$ cat src/rtl/mmio_uart_tx.sv
// Memory-mapped 8N1 UART transmitter: TXDATA stores feed a circular TX FIFO that a
// serializer drains as contiguous frames; STATUS exposes count/overflow/empty/full/busy.
module mmio_uart_tx #(
    parameter logic [31:0] BASE_ADDR    = 32'h0000_1000,
    parameter int          CLKS_PER_BIT = 16,
    parameter int          FIFO_DEPTH   = 8
) (
    input  logic        clk,
    input  logic        reset,
    input  logic        dmem_write,
    input  logic [31:0] dmem_addr,
    input  logic [31:0] dmem_data_in,
    output logic        mmio_sel,
    output logic [31:0] mmio_rdata,
    output logic        uart_tx,
    output logic        tx_irq
);

    localparam int PTR_W  = $clog2(FIFO_DEPTH);
    localparam int CNT_W  = $clog2(FIFO_DEPTH + 1);
    localparam int BCNT_W = $clog2(CLKS_PER_BIT);
    localparam logic [BCNT_W-1:0] BCNT_LAST = BCNT_W'(CLKS_PER_BIT - 1);
    localparam logic [CNT_W-1:0]  CNT_FULL  = CNT_W'(FIFO_DEPTH);

    typedef enum logic [1:0] {IDLE, START, DATA, STOP} state_e;

    state_e            state_q;
    logic [BCNT_W-1:0] bcnt_q;
    logic [2:0]        bit_idx_q;
    logic [7:0]        shift_q;
    logic              uart_tx_q;
    logic              tx_irq_q;

    logic [7:0]        fifo_q [FIFO_DEPTH];
    logic [PTR_W-1:0]  rd_ptr_q;
    logic [PTR_W-1:0]  wr_ptr_q;
    logic [CNT_W-1:0]  count_q;
    logic [CNT_W-1:0]  count_d;
    logic              overflow_q;

    logic txdata_wr, status_wr, fifo_empty, fifo_full, push, pop, bcnt_last, fsm_idle_d;
    logic unused_bits;

    assign unused_bits = ^{dmem_addr[1:0], dmem_data_in[31:8]};

    assign mmio_sel   = (dmem_addr[31:3] == BASE_ADDR[31:3]);
    assign txdata_wr  = dmem_write && mmio_sel && !dmem_addr[2];
    assign status_wr  = dmem_write && mmio_sel &&  dmem_addr[2];
    assign fifo_empty = (count_q == '0);
    assign fifo_full  = (count_q == CNT_FULL);
    assign bcnt_last  = (bcnt_q == BCNT_LAST);

    // Fullness uses the pre-edge count, so a same-cycle pop never rescues a push.
    assign push = txdata_wr && !fifo_full;
    assign pop  = !fifo_empty && ((state_q == IDLE) || (state_q == STOP && bcnt_last));
    assign fsm_idle_d = fifo_empty && ((state_q == IDLE) || (state_q == STOP && bcnt_last));

    always_comb begin
        count_d = count_q;
        if (push && !pop) begin
            count_d = count_q + CNT_W'(1);
        end else if (pop && !push) begin
            count_d = count_q - CNT_W'(1);
        end
    end

    always_comb begin
        mmio_rdata = '0;
        if (mmio_sel && dmem_addr[2]) begin
            mmio_rdata = {16'b0, 8'(count_q), 4'b0, overflow_q, fifo_empty, fifo_full,
                          state_q != IDLE};
        end
    end

    // NOTE: FIFO storage has no reset; only pointers/count define validity, so it maps to plain RAM.
    always_ff @(posedge clk) begin
        if (push) begin
            fifo_q[wr_ptr_q] <= dmem_data_in[7:0];
        end
    end

    always_ff @(posedge clk or posedge reset) begin
        if (reset) begin
            rd_ptr_q   <= '0;
            wr_ptr_q   <= '0;
            count_q    <= '0;
            overflow_q <= 1'b0;
        end else begin
            if (push) wr_ptr_q <= wr_ptr_q + PTR_W'(1);
            if (pop)  rd_ptr_q <= rd_ptr_q + PTR_W'(1);
            count_q <= count_d;
            if (txdata_wr && fifo_full) begin
                overflow_q <= 1'b1;
            end else if (status_wr && dmem_data_in[3]) begin
                overflow_q <= 1'b0;
            end
        end
    end

    always_ff @(posedge clk or posedge reset) begin
        if (reset) begin
            state_q   <= IDLE;
            bcnt_q    <= '0;
            bit_idx_q <= '0;
            shift_q   <= '0;
            uart_tx_q <= 1'b1;
            tx_irq_q  <= 1'b1;
        end else begin
            tx_irq_q <= fsm_idle_d && (count_d == '0);
            case (state_q)
                IDLE: begin
                    uart_tx_q <= 1'b1;
                    if (pop) begin
                        shift_q   <= fifo_q[rd_ptr_q];
                        uart_tx_q <= 1'b0;
                        bcnt_q    <= '0;
                        state_q   <= START;
                    end
                end
                START: begin
                    if (bcnt_last) begin
                        bcnt_q    <= '0;
                        bit_idx_q <= '0;
                        uart_tx_q <= shift_q[0];
                        state_q   <= DATA;
                    end else begin
                        bcnt_q <= bcnt_q + BCNT_W'(1);
                    end
                end
                DATA: begin
                    if (bcnt_last) begin
                        bcnt_q <= '0;
                        if (bit_idx_q == 3'd7) begin
                            uart_tx_q <= 1'b1;
                            state_q   <= STOP;
                        end else begin
                            bit_idx_q <= bit_idx_q + 3'd1;
                            shift_q   <= {1'b0, shift_q[7:1]};
                            uart_tx_q <= shift_q[1];
                        end
                    end else begin
                        bcnt_q <= bcnt_q + BCNT_W'(1);
                    end
                end
                STOP: begin
                    if (bcnt_last) begin
                        bcnt_q <= '0;
                        // Chain straight into the next start bit so frames stay contiguous.
                        if (pop) begin
                            shift_q   <= fifo_q[rd_ptr_q];
                            uart_tx_q <= 1'b0;
                            state_q   <= START;
                        end else begin
                            state_q <= IDLE;
                        end
                    end else begin
                        bcnt_q <= bcnt_q + BCNT_W'(1);
                    end
                end
                default: state_q <= IDLE;
            endcase
        end
    end

    assign uart_tx = uart_tx_q;
    assign tx_irq  = tx_irq_q;

endmodule

$ cat config.mk
export PLATFORM = ihp-sg13g2
export DESIGN_NAME = mmio_uart_tx
export DESIGN_NICKNAME = d
export VERILOG_FILES = /design/src/rtl/mmio_uart_tx.sv
export SDC_FILE = /design/constraint.sdc
export NUM_CORES = 1
export LEC_CHECK = 0
export ABC_AREA = 1
export ABC_CLOCK_PERIOD_IN_PS = 1030
export BUFFER_PORTS_ARGS = -buffer_cell sg13g2_buf_2
export CAP_MARGIN = 5
export CORE_MARGIN = 25
export CORE_UTILIZATION = 51
export CTS_CLUSTER_DIAMETER = 50
export DETAILED_ROUTE_END_ITERATION = 8
export PLACE_DENSITY = 0.78
export SYNTH_ARGS = -nofsm -noshare
export SYNTH_HDL_FRONTEND = slang
export SYNTH_SLANG_ARGS = --single-unit
$ cat constraint.sdc
create_clock -name clk -period 1.03 [get_ports clk]
set_input_delay 0.1545 -clock clk [delete_from_list [all_inputs] [get_ports clk]]
set_output_delay 0.1545 -clock clk [all_outputs]
set_load 0.005 [all_outputs]
==> run metrics <==
DIE WIDTH=184 µm; storage element area=4620 µm²; Slew Viols, Final=0; Area Growth Syn to Fin=34.6%; vias in the first global route=roughly 4900; clk sink count=94; share of layout cells above drive strength 1=28.7%; fill count=821; switching share of power=14.6%; Slew HR=91.7%; fin crit share=109%; CTS tree=built; internal cell power=between 6 and 7 mW; Worst Tran Pin Value=approximately 210 ps; I/O pins=102; gpl congestion=0.573; sequential share of the synthesized area=between 50% and 60%; Inserted Diodes=0; max capacitance violation total=0; TAP cells=0; Die Area=between 30000 and 40000 µm²; core area=17700 µm²; GRT Residual Overflow=0; Synth Register Bits=94; max-fanout violation count=1; post-route insts no fill=887; PD cells=585 nW/µm²; Worst-path clk slew=40 ps; Mapped Avg Cell Area=14.4 µm²; maximum buffer depth of the clock tree=2; status=complete, but fails checks; largest net degree at the start of global routing=17; RSZ-0062 raised after global routing=yes; maximum clock rate=just under 900 MHz; Util after Layout=70.0%; synthesis warning total=1; Power Total=7.23 mW; Psw=1.06 mW; Synth Instances=~640; Comb pwr share=4.0%; failing checks=fanout limit, setup timing; Nets=954; Antenna Violating Nets Remaining=0; finished layout cell area=about 12000 µm²; sequential share of power=67.4%; DP Area=11000 µm²; DR WL/cell=22.8 µm; highest-count cells in the layout ignoring fill and taps=buf_1 (89), o21ai_1 (87), dfrbpq_1 (87); hold_ws=104 ps; port bufs=51; multi-input logic area=4150 µm²; final wirelength=20.3 mm; Via-to-Cell Ratio=between 5 and 6; CTS root buffer=buf_4; part of the power in the clock network=between 20 and 30%; Period minus WS final=1130 ps; synthesized area=9180 µm²; Crit Path Class=flip-flop to flip-flop; Pre-antenna DRT Iters=4; chip height=184 µm; worst endpoint data arrival time=approximately 1400 ps; initial antenna violation count=0; final setup fails=89; Worst Skew=3.25 ps; Netlist cell types=28; H-Tree Depth=4; Max VDD drop=11.3 mV; critical path required time=~1300 ps; Worst Setup End Kind=flip-flop; Vias=4909; DRC violations left=0; worst hold path class=primary input to flip-flop; Initial Util=roughly 52%; placed insts=850; dpl hpwl=15.1 mm; Clk Latency, worst-skew pair=340 ps; hold-fix buffers at CTS=0; fin worst setup slack=-97.5 ps; commonest non-fill, non-tap cell in the layout=buf_1; startpoint types=flip-flop; CP max FO=4; Total GRT Usage=under 10%; first-pass GRT wire length=between 30 and 40 mm; Static Leak=between 400 and 500 nW; row count=35; Fin. Hold Viols=0; CTS Buf Count=17; drt initial violations=~350; Top FF cell, synth=dfrbpq_1
## stage by stage
stage	setup slack, ps	TNS (ps)
finish	-97.5	-3700
global route	-192	-11020
CTS	-81.6	-1850
detailed placement	-287	-18530
global placement	-210	-12970
floorplan	-66.7	-2150
## critical path: stages (launching register included)
cell and delay, ps:
dfrbpq_2 190, nor3_2 140, nand2_2 90, nand3_1 60, buf_2 100, nand3_1 190
nand2_1 90, nand2_1 70, nand2_1 50, nand2_1 40
## flip-flops by register name, indices dropped and copies added (netlist names)
signal      cells
count_q         4
fifo_q         64
rd_ptr_q        3
wr_ptr_q        3
overflow_q      1
uart_tx         1
bit_idx_q       3
shift_q         8
bcnt_q          4
state_q         2
tx_irq          1
## synthesized netlist by cell type (all sizes together), types with 2 or more instances
master	count	share of area [%]
xnor2	4	0.63
nand2b	35	3.5
nand4	2	0.24
dfrbpq	94	50
nor3	10	1.1
a22oi	5	0.59
buf	43	4.4
nand2	147	12
o21ai	87	8.6
nor2	68	6.2
a21oi	25	2.5
inv	54	3.2
nor2b	4	0.43
nand3	53	5.2
## power by group through the flow
stage                     Sequential, mW  Clock (mW)  Combinational, mW
after CTS                           4.87        2.11              0.222
after floorplan                     4.92           0              0.113
after global placement              4.92           0              0.207
after global routing                4.87        2.25              0.315
after detailed placement            4.92           0              0.212
final                               4.87        2.07              0.286
## worst paths after layout
kind | from | depth (start not counted) | to | slack [ps]
max | count_q[0] | 9 | count_q[1] | -100
max reg2reg | count_q[0] | 9 | count_q[1] | -100
min reg2reg | bit_idx_q[1] | 2 | bit_idx_q[1] | 290
min in group asynchronous | reset | 2 | state_q[0] | 160
min | dmem_data_in[3] | 4 | overflow_q | 100
max in group asynchronous | reset | 3 | uart_tx | 610
## routing by layer
metal   wire, µm  GRT usage (%)  vias up  share of wire, %
Metal1         -              -     2527                 -
Metal2     11000           20.7     2209                54
Metal3      8260           11.6      166                41
Metal4       944          0.159        7               4.7
Metal5        47              0        -              0.23
## final cells by class
type | count | share of cell area (%)
Sequential cell | 94 | 37.4
Multi-Input combinational cell | 444 | 33.6
Clock inverter | 2 | 0.0881
Tie cell | 88 | 5.17
Timing Repair Buffer | 188 | 18.1
Inverter | 54 | 2.57
Clock buffer | 17 | 3.17
## repair_timing
action / 4_1_cts / 5_1_grt
endpoints found under the hold margin: 0 / 0
pin swaps: 24 / 26
resized for setup: 87 / 47
setup endpoints to repair: 30 / 99
setup buffers: 27 / 13
## logic make-up after synthesis
group	synth area share, %
AOI/OAI and AO/OA	11.7
xor gates and xnor gates	0.632
buffers and inverters	7.67
DFF	50.1
muxes	0.198
other	0.158
and+or+nand+nor	29.5
(Power assumes the default switching activity.)
